This run uses the ASAP7 PDK with modified .lib files. The gates' delay, capacitance and power values were changed, so the results differ from those of the original ASAP7. The other PDK files (.lef, .gds, wire RC) are unchanged.

--- config.mk ---
export PLATFORM = asap7
export DESIGN_NAME = oserdes_ddr
export DESIGN_NICKNAME = d
export VERILOG_FILES = /design/src/rtl/oserdes_ddr_pkg.sv /design/src/rtl/ddr_out_cell.sv /design/src/rtl/oserdes_ddr.sv
export SDC_FILE = /design/constraint.sdc
export NUM_CORES = 1
export LEC_CHECK = 0
export ABC_CLOCK_PERIOD_IN_PS = 320
export BUFFER_PORTS_ARGS = -buffer_cell BUFx2_ASAP7_75t_R
export CAP_MARGIN = 40
export CELL_PAD_IN_SITES_DETAIL_PLACEMENT = 0
export CELL_PAD_IN_SITES_GLOBAL_PLACEMENT = 1
export CORE_UTILIZATION = 44
export CORNER = WC
export CTS_CLUSTER_DIAMETER = 5
export DETAILED_ROUTE_END_ITERATION = 8
export GPL_TIMING_DRIVEN = 1
export PLACE_DENSITY = 0.82
export SYNTH_ARGS = -nofsm -noshare
export SYNTH_HDL_FRONTEND = slang
export SYNTH_HIERARCHICAL = 1
export SYNTH_MINIMUM_KEEP_SIZE = 0
export SYNTH_SLANG_ARGS = --single-unit
export WC_NLDM_LIB_FILES = /design/modified/asap7sc7p5t_AO_RVT_SS_nldm_211120.lib /design/modified/asap7sc7p5t_INVBUF_RVT_SS_nldm_220122.lib /design/modified/asap7sc7p5t_OA_RVT_SS_nldm_211120.lib /design/modified/asap7sc7p5t_SIMPLE_RVT_SS_nldm_211120.lib /design/modified/asap7sc7p5t_SEQ_RVT_SS_nldm_220123.lib
--- constraint.sdc ---
# times in ps, capacitances in fF
create_clock -name C -period 320 [get_ports C]
set_input_delay 16 -clock C [delete_from_list [all_inputs] [get_ports C]]
set_output_delay 16 -clock C [all_outputs]
set_load 2 [all_outputs]
--- src/rtl/oserdes_ddr_pkg.sv ---
// rtl/oserdes_ddr_pkg.sv - parameter legality checks and counter width helpers for oserdes_ddr
package oserdes_ddr_pkg;

    // Width of the pair counter: holds 0..dw/2-1, never narrower than one bit.
    function automatic int pair_cnt_w(input int dw);
        return (dw / 2 < 2) ? 1 : $clog2(dw / 2);
    endfunction

    // Width of the bit-slip counter: holds 0..dw-1, never narrower than one bit.
    function automatic int slip_cnt_w(input int dw);
        return (dw < 2) ? 1 : $clog2(dw);
    endfunction

    // Word width must be even and 2..16; lane count 1..16.
    function automatic bit params_legal(input int dw, input int ch);
        return (dw % 2 == 0) && (dw >= 2) && (dw <= 16) && (ch >= 1) && (ch <= 16);
    endfunction

endpackage

--- src/rtl/ddr_out_cell.sv ---
// rtl/ddr_out_cell.sv - one DDR output lane: posedge pair register, negedge odd stage, clock-selected Q
module ddr_out_cell #(
    parameter logic INIT = 1'b0
) (
    input  logic c_i,
    input  logic rst_i,
    input  logic even_i,
    input  logic odd_i,
    output logic q_o
);

    logic pos_even_q;
    logic pos_odd_q;
    logic neg_odd_q;

    // Capture the next pair on posedge; reset parks both bits at the idle level.
    always_ff @(posedge c_i) begin
        if (rst_i) begin
            pos_even_q <= INIT;
            pos_odd_q  <= INIT;
        end else begin
            pos_even_q <= even_i;
            pos_odd_q  <= odd_i;
        end
    end

    // Retime the odd bit so it is stable for the whole low half of the clock.
    always_ff @(negedge c_i) begin
        neg_odd_q <= pos_odd_q;
    end

    assign q_o = c_i ? pos_even_q : neg_odd_q;

endmodule

--- src/rtl/oserdes_ddr.sv ---
// rtl/oserdes_ddr.sv - multi-lane DDR serializer; OSERDES_DDR_BITSLIP_EN adds the BITSLIP rotation input
module oserdes_ddr
    import oserdes_ddr_pkg::*;
#(
    parameter int   DATA_WIDTH = 8,
    parameter int   CHANNELS   = 1,
    parameter logic INIT       = 1'b0,
    parameter int   LSB_FIRST  = 1
) (
    input  logic                           C,
    input  logic                           R,
    input  logic                           S_VALID,
    output logic                           S_READY,
    input  logic [CHANNELS*DATA_WIDTH-1:0] S_DATA,
    output logic [CHANNELS-1:0]            Q,
    output logic                           UNDERRUN
`ifdef OSERDES_DDR_BITSLIP_EN
    ,
    input  logic                           BITSLIP
`endif
);

    localparam int                  PAIRS     = DATA_WIDTH / 2;
    localparam int                  CW        = pair_cnt_w(DATA_WIDTH);
    localparam logic [CW-1:0]       LAST_PAIR = CW'(PAIRS - 1);

    if (!params_legal(DATA_WIDTH, CHANNELS)) begin : g_bad_params
        $error("oserdes_ddr: DATA_WIDTH must be even 2..16 and CHANNELS 1..16");
    end

    logic [CHANNELS-1:0][DATA_WIDTH-1:0] sh_q, sh_d;
    logic [CHANNELS-1:0][DATA_WIDTH-1:0] load_word;
    logic [DATA_WIDTH-1:0]               lane_w;
    logic [DATA_WIDTH-1:0]               seq_w;
    logic [CW-1:0]                       cnt_q, cnt_d;
    logic                                busy_q, busy_d;   // shift register still holds unsent pairs
    logic                                emit_q, emit_d;   // output cells currently carry word data
    logic                                underrun_q, underrun_d;
    logic                                rdy_en_q;         // low for the reset cycles, high afterwards
    logic [CHANNELS-1:0]                 even_w, odd_w;
    logic                                accept;

`ifdef OSERDES_DDR_BITSLIP_EN
    localparam int                       SW = slip_cnt_w(DATA_WIDTH);
    logic [SW-1:0]                       slip_q;
    logic [2*DATA_WIDTH-1:0]             dbl_w;
`endif

    assign S_READY  = rdy_en_q & (~busy_q | (cnt_q == LAST_PAIR));
    assign accept   = S_VALID & S_READY;
    assign UNDERRUN = underrun_q;

    // Reorder each lane into emission order (bit 0 goes first) and apply the slip rotation.
    always_comb begin
        load_word = '0;
        lane_w    = '0;
        seq_w     = '0;
`ifdef OSERDES_DDR_BITSLIP_EN
        dbl_w     = '0;
`endif
        for (int l = 0; l < CHANNELS; l++) begin
            lane_w = S_DATA[l*DATA_WIDTH +: DATA_WIDTH];
            seq_w  = (LSB_FIRST != 0) ? lane_w : {<<{lane_w}};
`ifdef OSERDES_DDR_BITSLIP_EN
            dbl_w        = {seq_w, seq_w} << slip_q;
            load_word[l] = dbl_w[2*DATA_WIDTH-1 -: DATA_WIDTH];
`else
            load_word[l] = seq_w;
`endif
        end
    end

    // Pair sequencing: shift out two bits per cycle, reload on handshake, flag a dry word boundary.
    always_comb begin
        sh_d       = sh_q;
        cnt_d      = cnt_q;
        busy_d     = busy_q;
        emit_d     = busy_q;
        underrun_d = underrun_q | (emit_q & ~busy_q);
        even_w     = {CHANNELS{INIT}};
        odd_w      = {CHANNELS{INIT}};
        if (busy_q) begin
            for (int l = 0; l < CHANNELS; l++) begin
                even_w[l] = sh_q[l][0];
                odd_w[l]  = sh_q[l][1];
                sh_d[l]   = sh_q[l] >> 2;
            end
            cnt_d = cnt_q + 1'b1;
            if (cnt_q == LAST_PAIR) begin
                busy_d = 1'b0;
                cnt_d  = '0;
            end
        end
        if (accept) begin
            sh_d   = load_word;
            cnt_d  = '0;
            busy_d = 1'b1;
        end
    end

    // Sequencer state register with synchronous reset that drops any word in flight.
    always_ff @(posedge C) begin
        if (R) begin
            sh_q       <= '0;
            cnt_q      <= '0;
            busy_q     <= 1'b0;
            emit_q     <= 1'b0;
            underrun_q <= 1'b0;
            rdy_en_q   <= 1'b0;
        end else begin
            sh_q       <= sh_d;
            cnt_q      <= cnt_d;
            busy_q     <= busy_d;
            emit_q     <= emit_d;
            underrun_q <= underrun_d;
            rdy_en_q   <= 1'b1;
        end
    end

`ifdef OSERDES_DDR_BITSLIP_EN
    // Slip count advances once per BITSLIP cycle and wraps at the word width.
    always_ff @(posedge C) begin
        if (R) begin
            slip_q <= '0;
        end else if (BITSLIP) begin
            slip_q <= (slip_q == SW'(DATA_WIDTH - 1)) ? '0 : slip_q + 1'b1;
        end
    end
`endif

    for (genvar g = 0; g < CHANNELS; g++) begin : g_lane
        ddr_out_cell #(
            .INIT (INIT)
        ) u_cell (
            .c_i    (C),
            .rst_i  (R),
            .even_i (even_w[g]),
            .odd_i  (odd_w[g]),
            .q_o    (Q[g])
        );
    end

endmodule

--- asap7_excerpts/config.mk ---
# Some lines of asap7/config.mk
# A value set with ?= is a default, which the design's own settings replace.
export DONT_USE_CELLS          = *x1p*_ASAP7* *xp*_ASAP7*
export DONT_USE_CELLS          += SDF* ICG*
export IO_PLACER_H             ?= M4
export IO_PLACER_V             ?= M5
export PLACE_DENSITY ?= 0.60
export MIN_ROUTING_LAYER       ?= M2
export MIN_CLK_ROUTING_LAYER   ?= M4
export MAX_ROUTING_LAYER       ?= M7
--- asap7_excerpts/tech.lef ---
# Some lines of asap7/lef/asap7_tech_1x_201209.lef
LAYER M1
  TYPE ROUTING ;
  DIRECTION VERTICAL ;
  PITCH 0.036 ;
  WIDTH 0.018 ;
END M1
LAYER M2
  TYPE ROUTING ;
  DIRECTION HORIZONTAL ;
  WIDTH 0.018 ;
  PITCH 0.045 0.036 ;
END M2
LAYER M3
  TYPE ROUTING ;
  DIRECTION VERTICAL ;
  PITCH 0.036 ;
  WIDTH 0.018 ;
END M3
LAYER M4
  TYPE ROUTING ;
  DIRECTION HORIZONTAL ;
  PITCH 0.048 ;
  WIDTH 0.024 ;
END M4
LAYER M5
  TYPE ROUTING ;
  DIRECTION VERTICAL ;
  PITCH 0.048 ;
  WIDTH 0.024 ;
END M5
LAYER M6
  TYPE ROUTING ;
  DIRECTION HORIZONTAL ;
  PITCH 0.064 ;
  WIDTH 0.032 ;
END M6
LAYER M7
  TYPE ROUTING ;
  DIRECTION VERTICAL ;
  PITCH 0.064 ;
  WIDTH 0.032 ;
  TYPE ROUTING ;
  DIRECTION VERTICAL ;
END M7
# Some lines of asap7/lef/asap7sc7p5t_28_R_1x_220121a.lef
SITE asap7sc7p5t
  CLASS CORE ;
  SIZE 0.054 BY 0.270 ;
END asap7sc7p5t
--- asap7_excerpts/setRC.tcl ---
# Some lines of asap7/setRC.tcl
# Resistance in kohm and capacitance in fF, per um of wire. Final timing uses extracted values instead.
set_layer_rc -layer M2 -resistance 4.62311E-02 -capacitance 1.84542E-01
set_layer_rc -layer M3 -resistance 3.63251E-02 -capacitance 1.53955E-01
set_layer_rc -layer M4 -resistance 2.03083E-02 -capacitance 1.89434E-01
set_layer_rc -layer M5 -resistance 1.93005E-02 -capacitance 1.71593E-01
set_layer_rc -layer M6 -resistance 1.18619E-02 -capacitance 1.76146E-01
set_layer_rc -layer M7 -resistance 1.25311E-02 -capacitance 1.47030E-01
set_wire_rc -signal -resistance 3.23151E-02 -capacitance 1.73323E-01
set_wire_rc -clock -resistance 5.13971E-02 -capacitance 1.44549E-01
--- asap7_excerpts/modified/cells.lib ---
/* modified .lib: these are not the original PDK's values */
/* Excerpt of the modified library that the flow read. It holds, for a selection of cell families,
   the type with the most instances after synthesis (run 1). The tables are samples, cut to their
   first index points. All files have the units and conditions of the first. Other cells, attributes
   and tables are omitted. */
/* /design/modified/asap7sc7p5t_AO_RVT_SS_nldm_211120.lib (modified) */
library (asap7sc7p5t_AO_RVT_SS_nldm_211120) {
  delay_model : table_lookup;
  capacitive_load_unit (1,ff);
  leakage_power_unit : "1pW";
  time_unit : "1ps";
  voltage_unit : "1V";
  nom_voltage : 0.63;
  lu_table_template (delay_template_7x7_x1) {
    variable_1 : input_net_transition;
    variable_2 : total_output_net_capacitance;
  }
  cell (AOI211x1_ASAP7_75t_R) {
    area : 0.17496;
    leakage_power () {
      value : 722.098;
    }
    pin (Y) {
      direction : output;
      function : "(!A1 * !B * !C) + (!A2 * !B * !C)";
      timing () {
        related_pin : "A1";
        timing_sense : negative_unate;
        timing_type : combinational;
        cell_rise (delay_template_7x7_x1) {
          index_1 ("5, 10, 20");
          index_2 ("0.72, 1.44");
          values ( \
            "14.9264, 20.1379", \
            "15.9842, 21.2", \
            "17.6655, 22.9138" \
          );
        }
      }
    }
    pin (A1) {
      direction : input;
      capacitance : 0.692265;
    }
    pin (A2) {
      direction : input;
      capacitance : 0.767004;
    }
    pin (B) {
      direction : input;
      capacitance : 0.746306;
    }
    pin (C) {
      direction : input;
      capacitance : 0.823012;
    }
  }
}
/* /design/modified/asap7sc7p5t_INVBUF_RVT_SS_nldm_220122.lib (modified) */
library (asap7sc7p5t_INVBUF_RVT_SS_nldm_211120) {
  lu_table_template (delay_template_7x7_x1) {
    variable_1 : input_net_transition;
    variable_2 : total_output_net_capacitance;
  }
  power_lut_template (power_template_7x7_x1) {
    variable_1 : input_transition_time;
    variable_2 : total_output_net_capacitance;
  }
  cell (BUFx6f_ASAP7_75t_R) {
    area : 0.1458;
    leakage_power () {
      value : 4922.21;
    }
    pin (Y) {
      direction : output;
      function : "A";
      timing () {
        related_pin : "A";
        timing_sense : positive_unate;
        timing_type : combinational;
        cell_rise (delay_template_7x7_x1) {
          index_1 ("5, 10");
          index_2 ("2.88, 5.76");
          values ( \
            "15.6055, 18.4842", \
            "17.0509, 19.9787" \
          );
        }
      }
      internal_power () {
        related_pin : "A";
        rise_power (power_template_7x7_x1) {
          index_1 ("5, 10, 20");
          index_2 ("2.88, 5.76, 11.52");
          values ( \
            "0.365869, 0.38144, 0.395996", \
            "0.361584, 0.37684, 0.391583", \
            "0.351101, 0.36373, 0.371585" \
          );
        }
      }
    }
    pin (A) {
      direction : input;
      capacitance : 1.01851;
    }
  }
  cell (INVx1_ASAP7_75t_R) {
    area : 0.04374;
    leakage_power () {
      value : 452.581;
    }
    pin (Y) {
      direction : output;
      function : "!A";
      timing () {
        related_pin : "A";
        timing_sense : negative_unate;
        timing_type : combinational;
        cell_rise (delay_template_7x7_x1) {
          index_1 ("5, 10, 20");
          index_2 ("0.72, 1.44, 2.88");
          values ( \
            "7.94882, 11.6986, 19.103", \
            "9.3644, 13.1401, 20.5529", \
            "12.168, 16.023, 23.4525" \
          );
        }
      }
    }
    pin (A) {
      direction : input;
      capacitance : 0.503526;
    }
  }
}
/* /design/modified/asap7sc7p5t_OA_RVT_SS_nldm_211120.lib (modified) */
library (asap7sc7p5t_OA_RVT_SS_nldm_211120) {
  lu_table_template (delay_template_7x7_x1) {
    variable_1 : input_net_transition;
    variable_2 : total_output_net_capacitance;
  }
  cell (OA21x2_ASAP7_75t_R) {
    area : 0.10206;
    leakage_power () {
      value : 2370.9;
    }
    pin (Y) {
      direction : output;
      function : "(A1 * B) + (A2 * B)";
      timing () {
        related_pin : "A1";
        timing_sense : positive_unate;
        timing_type : combinational;
        cell_rise (delay_template_7x7_x1) {
          index_1 ("5, 10, 20");
          index_2 ("1.44, 2.88");
          values ( \
            "20.2322, 24.1197", \
            "21.258, 25.1509", \
            "23.5711, 27.4453" \
          );
        }
      }
    }
    pin (A1) {
      direction : input;
      capacitance : 0.384754;
    }
    pin (A2) {
      direction : input;
      capacitance : 0.407193;
    }
    pin (B) {
      direction : input;
      capacitance : 0.398706;
    }
  }
}
/* /design/modified/asap7sc7p5t_SIMPLE_RVT_SS_nldm_211120.lib (modified) */
library (asap7sc7p5t_SIMPLE_RVT_SS_nldm_211120) {
  lu_table_template (delay_template_7x7_x1) {
    variable_1 : input_net_transition;
    variable_2 : total_output_net_capacitance;
  }
  power_lut_template (power_template_7x7_x1) {
    variable_1 : input_transition_time;
    variable_2 : total_output_net_capacitance;
  }
  cell (AND2x2_ASAP7_75t_R) {
    area : 0.08748;
    leakage_power () {
      value : 1106.65;
    }
    pin (Y) {
      direction : output;
      function : "(A * B)";
      timing () {
        related_pin : "A";
        timing_sense : positive_unate;
        timing_type : combinational;
        cell_rise (delay_template_7x7_x1) {
          index_1 ("5, 10");
          index_2 ("1.44, 2.88, 5.76");
          values ( \
            "24.6485, 29.5908, 38.2957", \
            "25.8906, 30.8305, 39.5414" \
          );
        }
      }
      internal_power () {
        related_pin : "B";
        rise_power (power_template_7x7_x1) {
          index_1 ("5, 10");
          index_2 ("1.44, 2.88");
          values ( \
            "0.118021, 0.123163", \
            "0.116577, 0.121379" \
          );
        }
      }
    }
    pin (A) {
      direction : input;
      capacitance : 0.326672;
    }
    pin (B) {
      direction : input;
      capacitance : 0.357983;
    }
  }
  cell (NAND2x1_ASAP7_75t_R) {
    area : 0.08748;
    leakage_power () {
      value : 887.313;
    }
    pin (Y) {
      direction : output;
      function : "(!A) + (!B)";
      timing () {
        related_pin : "A";
        timing_sense : negative_unate;
        timing_type : combinational;
        cell_rise (delay_template_7x7_x1) {
          index_1 ("5, 10, 20");
          index_2 ("0.72, 1.44");
          values ( \
            "11.4731, 15.1111", \
            "12.7333, 16.4025", \
            "15.4449, 19.0918" \
          );
        }
      }
    }
    pin (A) {
      direction : input;
      capacitance : 0.887903;
    }
    pin (B) {
      direction : input;
      capacitance : 0.887466;
    }
  }
  cell (NOR2x1_ASAP7_75t_R) {
    area : 0.08748;
    leakage_power () {
      value : 879.144;
    }
    pin (Y) {
      direction : output;
      function : "(!A * !B)";
      timing () {
        related_pin : "A";
        timing_sense : negative_unate;
        timing_type : combinational;
        cell_rise (delay_template_7x7_x1) {
          index_1 ("5, 10");
          index_2 ("0.72, 1.44, 2.88");
          values ( \
            "13.8053, 18.4089, 27.5156", \
            "15.421, 20.0588, 29.2029" \
          );
        }
      }
    }
    pin (A) {
      direction : input;
      capacitance : 0.78037;
    }
    pin (B) {
      direction : input;
      capacitance : 0.793193;
    }
  }
  cell (OR3x1_ASAP7_75t_R) {
    area : 0.08748;
    leakage_power () {
      value : 949.375;
    }
    pin (Y) {
      direction : output;
      function : "(A) + (B) + (C)";
      timing () {
        related_pin : "A";
        timing_sense : positive_unate;
        timing_type : combinational;
        cell_rise (delay_template_7x7_x1) {
          index_1 ("5, 10");
          index_2 ("0.72, 1.44, 2.88");
          values ( \
            "10.973, 13.7528, 19.0796", \
            "11.9677, 14.7612, 20.1131" \
          );
        }
      }
    }
    pin (A) {
      direction : input;
      capacitance : 0.477786;
    }
    pin (B) {
      direction : input;
      capacitance : 0.444486;
    }
    pin (C) {
      direction : input;
      capacitance : 0.444939;
    }
  }
  cell (XNOR2x2_ASAP7_75t_R) {
    area : 0.16038;
    leakage_power () {
      value : 2164.77;
    }
    pin (Y) {
      direction : output;
      function : "(A * B) + (!A * !B)";
      timing () {
        related_pin : "A";
        timing_sense : positive_unate;
        timing_type : combinational;
        when : "B";
        cell_rise (delay_template_7x7_x1) {
          index_1 ("5, 10");
          index_2 ("1.44, 2.88, 5.76");
          values ( \
            "35.4485, 41.9905, 53.294", \
            "36.9196, 43.464, 54.7686" \
          );
        }
      }
    }
    pin (A) {
      direction : input;
      capacitance : 0.667621;
    }
    pin (B) {
      direction : input;
      capacitance : 0.635505;
    }
  }
}
/* /design/modified/asap7sc7p5t_SEQ_RVT_SS_nldm_220123.lib (modified) */
library (asap7sc7p5t_SEQ_RVT_SS_nldm_220123) {
  lu_table_template (delay_template_7x7) {
    variable_1 : input_net_transition;
    variable_2 : total_output_net_capacitance;
  }
  power_lut_template (passive_power_template_7x1) {
    variable_1 : input_transition_time;
  }
  cell (DFFHQNx1_ASAP7_75t_R) {
    area : 0.2916;
    leakage_power () {
      value : 2518.59;
    }
    pin (QN) {
      direction : output;
      function : "IQN";
      timing () {
        related_pin : "CLK";
        timing_sense : non_unate;
        timing_type : rising_edge;
        cell_rise (delay_template_7x7) {
          index_1 ("5, 10, 20");
          index_2 ("0.72, 1.44, 2.88");
          values ( \
            "71.6492, 79.5961, 92.6087", \
            "73.5285, 81.47, 94.4887", \
            "77.3559, 85.2923, 98.3061" \
          );
        }
      }
    }
    pin (CLK) {
      direction : input;
      capacitance : 0.388575;
      internal_power () {
        when : "(!D * !QN)";
        fall_power (passive_power_template_7x1) {
          index_1 ("5, 10, 20");
          values ( \
            "0.645362, 0.642355, 0.636496" \
          );
        }
      }
    }
    pin (D) {
      direction : input;
      capacitance : 0.456512;
    }
    ff (IQN,IQNN) {
      clocked_on : "CLK";
      next_state : "!D";
    }
  }
}
# results with the modified .lib
-- Word level (Yosys, flattened, before mapping)
Index checks and enable logic that the tools add are counted.
- add/subtract/negate cells: 1
- equal/unequal tests: 1
- multiplexer cells: 8
- bitwise operators: 6
- reduce and logical (&&, ||, !) cells: 3
- operator list (operator ; count):
    $mux W8 ; 2
    $mux W1 ; 5
    $reduce_or A2 Y1 ; 2
    $and A1 B1 Y1 ; 3
    $add A2 B1 Y2 const B ; 1
    $eq A2 B2 Y1 const B ; 1
    $mux W2 ; 1
    $or A1 B1 Y1 ; 2
    $reduce_bool A2 Y1 ; 1
    $not A1 Y1 ; 1
- register bits after elaboration: 17
- bits of input ports: 11
- logic and storage cells: 28

-- Depth between registers and ports, before layout
Gate-level depths: netlist (run 1).
- depth after elaboration: 5
- mapped depth: 7
- mapped depth without buffers: 4

-- By module
Netlist (run 1), hierarchy kept.
- modules (own cells, without submodules) (module ; times used ; cells each ; area each (µm²) ; sequential area each (µm²)):
    oserdes_ddr ; 1 ; 78 ; 10.891 ; 4.082
    ddr_out_cell ; 1 ; 11 ; 1.516 ; 0.875

-- Use of the excerpt's cells after synthesis (run 1)
- instances and area (library cell ; count ; total area (µm²)):
    DFFHQNx1 ; 16 ; 4.666
    AND2x2 ; 14 ; 1.225
    INVx1 ; 11 ; 0.481
    OA21x2 ; 9 ; 0.919
    BUFx6f ; 8 ; 1.166
    NOR2x1 ; 7 ; 0.612
    AOI211x1 ; 6 ; 1.050
    XNOR2x2 ; 2 ; 0.321
    OR3x1 ; 2 ; 0.175
    NAND2x1 ; 1 ; 0.087
    types not in the excerpt (9) ; 13 ; 1.706
    all cells ; 89 ; 12.408

# results with the modified .lib
==> summary.md, run 1 <==
| Metric | Value |
|---|---|
| Slew @ Worst Pin | `between 90 and 100 ps` |
| Post-DP HPWL | `roughly 110 um` |
| Setup crit end kind | `output port` |
| Initial core utilization | `46.2%` |
| CTS tree | `built` |
| Final setup fails | `1` |
| Register area share after synthesis | `40.0%` |
| Yosys cell types | `19` |
| CP max FO | `1` |
| First-pass DRT Iterations | `2` |
| Clock power share | `a little over a third` |
| Residual DRC | `0` |
| Int Power | `between 0.1 and 0.15 mW` |
| Gr ovfl total | `0` |
| Via density per instance | `about 4.7` |
| RSZ-0062 raised after global routing | `yes` |
| Worst skew pair latency | `around 65 ps` |
| Crit path arrival time | `368 ps` |
| Die width | `between 7 and 8 um` |
| I/O Pins | `14` |
| Yosys reg bits | `17` |
| Synth async-reset ratio | `0%` |
| Ant diodes | `0` |
| Mean Syn Cell Area | `0.139 um2` |
| Final Skew | `6.13 ps` |
| Status | `complete, but fails checks` |
| Top post-synthesis cells by area | `DFFHQNx1, AND2x2, BUFx6f` |
| Netlist Area Pre-Place | `12.4 um2` |
| Core ar. | `around 27 um2` |
| Max cap viols | `0` |
| Worst hold path type | `primary input to flip-flop` |
| Leakage power | `~130 nW` |
| Rel. slew slack | `between 70% and 80%` |
| Register share of total power | `between 50 and 60%` |
| Nets@finish | `124` |
| Final Hold Fails | `0` |
| Avg WL per Cell | `around 1.0 um` |
| Area leader, netlist | `DFFHQNx1` |
| Net Switching | `around 0.03 mW` |
| Setup Crit Path Kind | `flip-flop to output port` |
| Fin. max-slew vios | `0` |
| Final TNS setup | `-63.9 ps` |
| Gate power share | `between 10% and 20%` |
| Setup bufs post-CTS | `0` |
| Clk slew on worst S/H paths | `~32 ps` |
| CP required | `a little over 300 ps` |
| Area Growth Syn to Fin | `17.2%` |
| Die Y | `about 7.3 um` |
| Mapped Cells | `between 80 and 90` |
| PnR worst setup slack | `-63.9 ps` |
| Wirelength, routed | `154 um` |
| Switch share | `20.5%` |
| GR Util All Layers | `under 10%` |
| Fin area | `14.5 um2` |
| Fraction of layout cells with a size suffix above 1 | `~58%` |
| Antenna viol nets, final | `0` |
| I/O Buffers | `13` |
| Top_reg_cell synth | `DFFHQNx1` |
| Iter 0 DRT Violations | `1` |
| Power Density | `just over 10000 nW/um2` |
| Failing checks | `setup timing` |
| First-pass GRT wire length | `275 um` |
| Row cnt | `19` |
| Ys Warns | `33` |
| Crit path launch type | `flip-flop` |
| Via count | `between 700 and 800` |
| Fin Hold WS | `5.64 ps` |
| RePlAce Congestion | `roughly 0.47` |
| Largest net degree at the start of global routing | `18` |
| Max VDD drop | `roughly 5.5 mV` |
| Share of the synthesized area in the top cell type | `37.6%` |
| Syn Nets | `100` |
| Dpl cell area | `between 10 and 15 um2` |
| Die area | `~53 um2` |
| Vias in the first global route | `between 700 and 800` |
==> cells by family (layout without fill, tap and decap cells) <==
| family | Yosys count | count (layout) | share of synthesized area, % |
|---|---|---|---|
| AOI/OAI and AO/OA | 20 | 20 | 20.1 |
| DFF | 17 | 17 | 40.0 |
| buffers and inverters | 23 | 47 | 17.2 |
| and+or+nand+nor | 27 | 27 | 20.2 |
| xor gates and xnor gates | 2 | 2 | 2.59 |
==> Yosys cell counts, types with 2 or more instances <==
library cell  number
DFFHQNx1          16
AND2x2            14
INVx1             11
OA21x2             9
BUFx6f             8
NOR2x1             7
AOI211x1           6
OA211x2            3
AND2x4             2
AO21x1             2
OR3x1              2
XNOR2x2            2
==> stage by stage <==
step	power (mW)	cells	util [%]	worst slack, ps
2_1_floorplan	0.113	89	-	15.7
5_1_grt	0.152	151	54.1	-72.1
4_1_cts	0.148	151	54.1	-65.1
3_5_place_dp	0.107	130	48.2	10.3
6_report	0.147	151	54.1	-63.9
3_3_place_gp	0.107	130	48.2	12.0
==> per-layer routing <==
| layer | vias up | track usage, % | routed length (um) |
|---|---|---|---|
| M5 | 0 | 2.99 | 8 |
| M7 | - | 0 | 0 |
| M3 | 27 | 7.46 | 69 |
| M2 | 353 | 7.41 | 59 |
| M1 | 321 | - | - |
| M6 | 0 | 0 | 0 |
| M4 | 11 | 4.55 | 17 |
==> worst max-delay path: stages, from the launching register on <==
cell      delay, ps
DFFLQNx1         89
INVx1            13
OA21x2           21
BUFx6f           16
==> placed cells by master, fill, tap and decap left out, types with 2 or more instances in the layout <==
master,instances
BUFx2,32
DFFHQNx1,16
AND2x2,14
INVx1,12
OA21x2,9
NOR2x1,7
AOI211x1,6
OA211x2,3
XNOR2x2,2
OR3x1,2
AO21x1,2
AND2x4,2
==> power groups by stage <==
stage	Clock (mW)	Sequential, mW	Combinational (mW)
detailed placement	0.0108	0.0806	0.0154
global route	0.0556	0.0782	0.0179
floorplan	0.0154	0.0803	0.0174
CTS	0.0525	0.0781	0.0172
global placement	0.0108	0.0806	0.0152
finish	0.0517	0.0781	0.0170
==> final timing paths <==
kind / from / to / slack (ps) / depth (start not counted)
worst max-delay path: g_lane[0].u_cell/neg_odd_q / Q / -64 / 3
worst min-delay path: S_VALID / cnt_q[1] / 6 / 4
worst max register to register: g_lane[0].u_cell/pos_odd_q / g_lane[0].u_cell/neg_odd_q / 64 / 1
worst min register to register: emit_q / UNDERRUN / 81 / 2
==> cell type report <==
cell class / instances / area [um2]
sequential: 17 / 4.96
tap: 38 / 1.11
clock buffer: 9 / 0.729
clock inverter: 1 / 0.0437
timing repair buffer: 25 / 1.84
fill: 149 / 12.3
inverter: 12 / 0.539
multi-input combinational: 49 / 5.32
==> state kept, by name, summed over array words and instances (netlist names) <==
| register | count |
|---|---|
| rdy_en_q | 1 |
| sh_q | 8 |
| cnt_q | 2 |
| busy_q | 1 |
| g_lane.u_cell/neg_odd_q | 1 |
| g_lane.u_cell/pos_odd_q | 1 |
| emit_q | 1 |
| g_lane.u_cell/pos_even_q | 1 |
| UNDERRUN | 1 |
==> repair_timing <==
action                                 in CTS  in global routing
gates cloned                                0                  0
setup endpoints to repair                   1                  1
gates resized for setup                     2                  0
endpoints found under the hold margin      16                  0
hold buffers                               12                  0
Power figures use the tool's default switching activity.
==> inputs of run 2 (changes only) <==
Settings changed: PLACE_DENSITY 0.82 to default, PLACE_DENSITY_LB_ADDON from default to 0.3.
# results with the modified .lib
==> run 2 against run 1 <==
  * The run still ends with setup timing unresolved
  * Via count shrank 0.42%
  * Utilization stayed put
  * Non-clock buffer count stayed put
  * Combinational power up 2%
  * Total power is 0.32% higher
  * First-iteration DRC count grew to 13 times the previous value
  * Critical path depth unchanged
  * Critical path type unchanged
==> summary.md, run 2 (synthesis results as in run 1) <==
| Metric | Value |
|---|---|
| Leakage power | `130 nW (unchanged)` |
| Worst hold stages | `4 (unchanged)` |
| Antenna viol nets, final | `0 (unchanged)` |
| Max VDD drop | `6.39 mV (+16%)` |
| Fraction of layout cells with a size suffix above 1 | `58.4% (unchanged)` |
| Commonest cells after routing, fill and taps aside | `BUFx2, DFFHQNx1, AND2x2` |
| PnR worst setup slack | `-65.4 ps (-1.45 ps)` |
| Worst reg2reg path depth | `1 (unchanged)` |
| Final Skew | `5.91 ps (-0.226 ps)` |
| CTS tree | `built` |
| RePlAce Congestion | `0.476 (+1.7%)` |
| Number of flip-flops in the largest register | `8 (unchanged)` |
| Worst Hold Launch | `S_VALID` |
| Largest net degree at the start of global routing | `18 (unchanged)` |
| Final setup fails | `1 (unchanged)` |
| Fin. max-slew vios | `0 (unchanged)` |
| Rel. slew slack | `80.0% (+8.2 points)` |
| R2R Path Start | `g_lane[0].u_cell/pos_odd_q` |
| Clk slew on worst S/H paths | `31 ps (about the same)` |
| Crit path launch type | `flip-flop` |
| Initial core utilization | `46.2% (unchanged)` |
| M4 wire len | `14 um (-18%)` |
| I/O Buffers | `13 (unchanged)` |
| Vias in the first global route | `812 (+4.2%)` |
| Via count | `709 (-0.42%)` |
| Residual DRC | `0 (unchanged)` |
| Fillcell total | `160 (+7.4%)` |
| Worst skew pair latency | `66 ps (about the same)` |
| Core ar. | `26.9 um2 (unchanged)` |
| Gr ovfl total | `0 (unchanged)` |
| Register Area | `4.96 um2 (unchanged)` |
| Iter 0 DRT Violations | `13 (+12)` |
| Post-DP HPWL | `109 um (-1.5%)` |
| Top reg by flops | `sh_q` |
| Slew @ Worst Pin | `63.9 ps (-26.3 ps)` |
| Ant diodes | `0 (unchanged)` |
| Multi-input combinational cell area | `5.32 um2 (unchanged)` |
| Tot Pwr | `0.147 mW (+0.32%)` |
| CP required | `304 ps (about the same)` |
| Die area | `53.4 um2 (unchanged)` |
| M2 Wirelength | `65 um (+10%)` |
| Final Hold Fails | `0 (unchanged)` |
| Setup Crit Path Kind | `flip-flop to output port` |
| Status | `complete, but fails checks` |
| First-pass GRT wire length | `310 um (+13%)` |
| Area Growth Syn to Fin | `17.2% (unchanged)` |
| Finished Core Util | `54.1% (unchanged)` |
| Setup crit end kind | `output port` |
| RSZ-0062 raised after global routing | `yes` |
| Crit path arrival time | `369 ps (about the same)` |
| CP max FO | `1 (unchanged)` |
| First-pass DRT Iterations | `2 (unchanged)` |
| Regs by FF count | `sh_q: 8 flops, cnt_q: 2 flops` |
| Nets@finish | `124 (unchanged)` |
| Worst slack, placed | `9.83 ps (-0.429 ps)` |
| Wirelength, routed | `163 um (+5.8%)` |
| Fin Hold WS | `6.18 ps (+0.541 ps)` |
| GR Util All Layers | `5.05% (+0.62 points)` |
| Worst hold path type | `primary input to flip-flop` |
| I/O Pins | `14 (unchanged)` |
| Crit path from | `g_lane[0].u_cell/neg_odd_q` |
| Final TNS setup | `-65.4 ps (-1.45 ps)` |
| Row cnt | `19 (unchanged)` |
| Commonest non-fill, non-tap cell in the layout | `BUFx2` |
| Die Y | `7.31 um (unchanged)` |
| Die width | `7.31 um (unchanged)` |
| Avg WL per Cell | `1.08 um (+5.8%)` |
| Power Density | `10100 nW/um2 (+0.32%)` |
| Failing checks | `setup timing` |
| Via density per instance | `4.70 (-0.42%)` |
| Max cap viols | `0 (unchanged)` |
| Setup bufs post-CTS | `0 (unchanged)` |
| Routed wl M3 | `73 um (+5.8%)` |
## run 2: per-layer routing
layer	vias up	track usage, %	part of all wire, %
M6	0	0	0
M5	0	4.65	5.5
M7	-	0	0
M3	22	8.08	45
M4	12	4.06	8.6
M2	354	8.82	40
M1	321	-	-
## run 2: path summary, 6_finish.rpt
check | endpoint | slack [ps]
worst max-delay path | Q | -65
worst min-delay path | cnt_q[1] | 6
worst max register to register | g_lane[0].u_cell/neg_odd_q | 64
worst min register to register | UNDERRUN | 81
## run 2: cell type report
type | instances | area share (%)
clock buffer | 9 | 5.02
clock inverter | 1 | 0.301
inverter | 12 | 3.71
multi-input combinational | 49 | 36.6
sequential | 17 | 34.1
tap | 38 | 7.62
timing repair buffer | 25 | 12.6
## run 2: where the power goes
| part | switching, mW | internal (mW) |
|---|---|---|
| Clock | 0.0227 | 0.0295 |
| Sequential | 0.00148 | 0.0762 |
| Combinational | 0.00635 | 0.0109 |
## run 2: worst max-delay path: stages, from the launching register on
cell	delay, ps
DFFLQNx1	90
INVx1	13
OA21x2	21
BUFx6f	17
## run 2: what timing repair did
action                                 CTS  global route
gates resized for setup                  2             0
endpoints found under the hold margin   16             0
pin swaps                                0             0
setup endpoints to repair                1             1
gates cloned                             0             0
hold buffers                            12             0
## run 2: through the flow
stage | instances | cell area, um2
after floorplan | 89 | 12.4
after CTS | 151 | 14.5
after detailed placement | 130 | 13.0
final | 151 | 14.5
after global routing | 151 | 14.5
after global placement | 130 | 13.0
==> inputs of run 3 (changes only) <==
Settings changed: CELL_PAD_IN_SITES_DETAIL_PLACEMENT 0 to 2, CELL_PAD_IN_SITES_GLOBAL_PLACEMENT 1 to 2, CORE_UTILIZATION 44 to 37.
# results with the modified .lib
==> run 3 against run 2 <==
  * The run still ends with setup timing unresolved
  * Via count is 5.8% higher
  * Global-route usage hardly changed
  * Clock power is 0.8% higher
  * Die area is 14% higher
  * Critical path type unchanged
  * Critical endpoint unchanged
==> summary.md, run 3 (synthesis results as in run 1) <==
| Metric | Value |
|---|---|
| Status | `complete, but fails checks` |
| Failing checks | `setup timing` |
| Final Hold Fails | `0 (unchanged)` |
| Via count | `750 (+5.8%)` |
| Rel. slew slack | `68.2% (-12 points)` |
| Regs by FF count | `sh_q: 8 flops, cnt_q: 2 flops` |
| Commonest non-fill, non-tap cell in the layout | `BUFx2` |
| Finished Core Util | `45.1% (-8.9 points)` |
| Slew @ Worst Pin | `102 ps (+37.8 ps)` |
| Clk slew on worst S/H paths | `31 ps (about the same)` |
| Worst hold path type | `primary input to flip-flop` |
| Crit path launch type | `flip-flop` |
| Gr ovfl total | `0 (unchanged)` |
| Top reg by flops | `sh_q` |
| Antenna viol nets, final | `0 (unchanged)` |
| Largest net degree at the start of global routing | `18 (unchanged)` |
| Die area | `60.7 um2 (+14%)` |
| Area Growth Syn to Fin | `18.1%` |
| Residual DRC | `0 (unchanged)` |
| Setup crit end kind | `output port` |
| Max cap viols | `0 (unchanged)` |
| Ant diodes | `0 (unchanged)` |
| CP required | `304 ps (about the same)` |
| Fin. max-slew vios | `0 (unchanged)` |
| Fillcell total | `224 (+40%)` |
| Post-DP HPWL | `130 um (+19%)` |
| Power Density | `10100 nW/um2 (-0.35%)` |
| Fin Hold WS | `6.78 ps (+0.595 ps)` |
| Row cnt | `21 (+2)` |
| First-pass DRT Iterations | `2 (unchanged)` |
| Initial core utilization | `38.2% (-7.9 points)` |
| RSZ-0062 raised after global routing | `yes` |
| Avg WL per Cell | `1.25 um (+16%)` |
| Wirelength, routed | `194 um (+19%)` |
| Die width | `7.79 um (+6.6%)` |
| Die Y | `7.79 um (+6.6%)` |
| CP max stage delay | `89 ps (about the same)` |
| First-pass GRT wire length | `345 um (+11%)` |
| Final Skew | `6.03 ps (+0.124 ps)` |
| Crit path arrival time | `369 ps (about the same)` |
| Setup Crit Path Kind | `flip-flop to output port` |
| Nets@finish | `124 (unchanged)` |
| PnR worst setup slack | `-65.3 ps (+0.0188 ps)` |
| Core ar. | `32.5 um2 (+21%)` |
| I/O Pins | `14 (unchanged)` |
| CTS tree | `built` |
| Leakage power | `130 nW (about the same)` |
| Slowest cell on crit path | `DFFLQNx1` |
| Final TNS setup | `-65.3 ps (+0.0188 ps)` |
| RePlAce Congestion | `0.458 (-3.9%)` |
| Via density per instance | `4.84 (+3.1%)` |
| I/O Buffers | `13 (unchanged)` |
| Commonest cells after routing, fill and taps aside | `BUFx2, DFFHQNx1, AND2x2` |
| GR Util All Layers | `5.07% (+0.019 points)` |
| Max VDD drop | `5.91 mV (-7.5%)` |
| Fraction of layout cells with a size suffix above 1 | `58.4% (unchanged)` |
| Worst skew pair latency | `66 ps (about the same)` |
| CP Cell Sequence | `INVx1 > OA21x2 > BUFx6f` |
| Iter 0 DRT Violations | `10 (-3)` |
| Final setup fails | `1 (unchanged)` |
| CP max FO | `1 (unchanged)` |
| Number of flip-flops in the largest register | `8 (unchanged)` |
| Vias in the first global route | `858 (+5.7%)` |
## run 3: worst max-delay path: cells and delay by family (launching register included)
family | cells | cell delay, ps
compound gates | 1 | 21
buf+inv | 2 | 29
flops | 1 | 89
## run 3: through the flow
stage	instance area, um2	worst slack (ps)	instances	total power, mW
floorplan	12.4	15.7	89	0.113
finish	14.7	-65.3	155	0.148
global placement	13.1	11.9	134	0.107
detailed placement	13.1	11.4	134	0.107
CTS	14.7	-67.0	155	0.149
global route	14.7	-76.9	155	0.154
## run 3: final cells by class
cell class | instances | area [um2] | area share, %
clock buffer | 9 | 0.729 | 4.98
clock inverter | 1 | 0.0437 | 0.299
inverter | 12 | 0.539 | 3.68
multi-input combinational | 49 | 5.32 | 36.3
sequential | 17 | 4.96 | 33.8
tap | 42 | 1.22 | 8.36
timing repair buffer | 25 | 1.84 | 12.5
## run 3: per-layer routing
layer	vias to the layer above	track usage (%)	wire length, um
M4	19	4.34	18
M7	-	0	0
M1	321	-	-
M6	0	0	0
M3	26	9.38	96
M2	384	8.18	65
M5	0	3.56	12
## run 3: report_power, final
group	internal, mW	switching [mW]	total [mW]
clock network	0.0294	0.0231	0.0526
registers	0.0762	0.00192	0.0782
logic	0.0109	0.00616	0.0172
## run 3: final timing paths
kind | start | to | slack (ps) | cells after the start
worst max-delay path | g_lane[0].u_cell/neg_odd_q | Q | -65 | 3
worst min-delay path | S_VALID | cnt_q[1] | 7 | 4
worst max register to register | busy_q | sh_q[0] | 56 | 4
worst min register to register | emit_q | UNDERRUN | 80 | 2
## run 3: what timing repair did
item                                    in CTS  in global routing
pin swaps                                    0                  1
hold endpoints to repair                    16                  0
hold buffers                                12                  0
endpoints found under the setup margin       1                  1
resized for setup                            2                  0
setup buffers                                0                  0
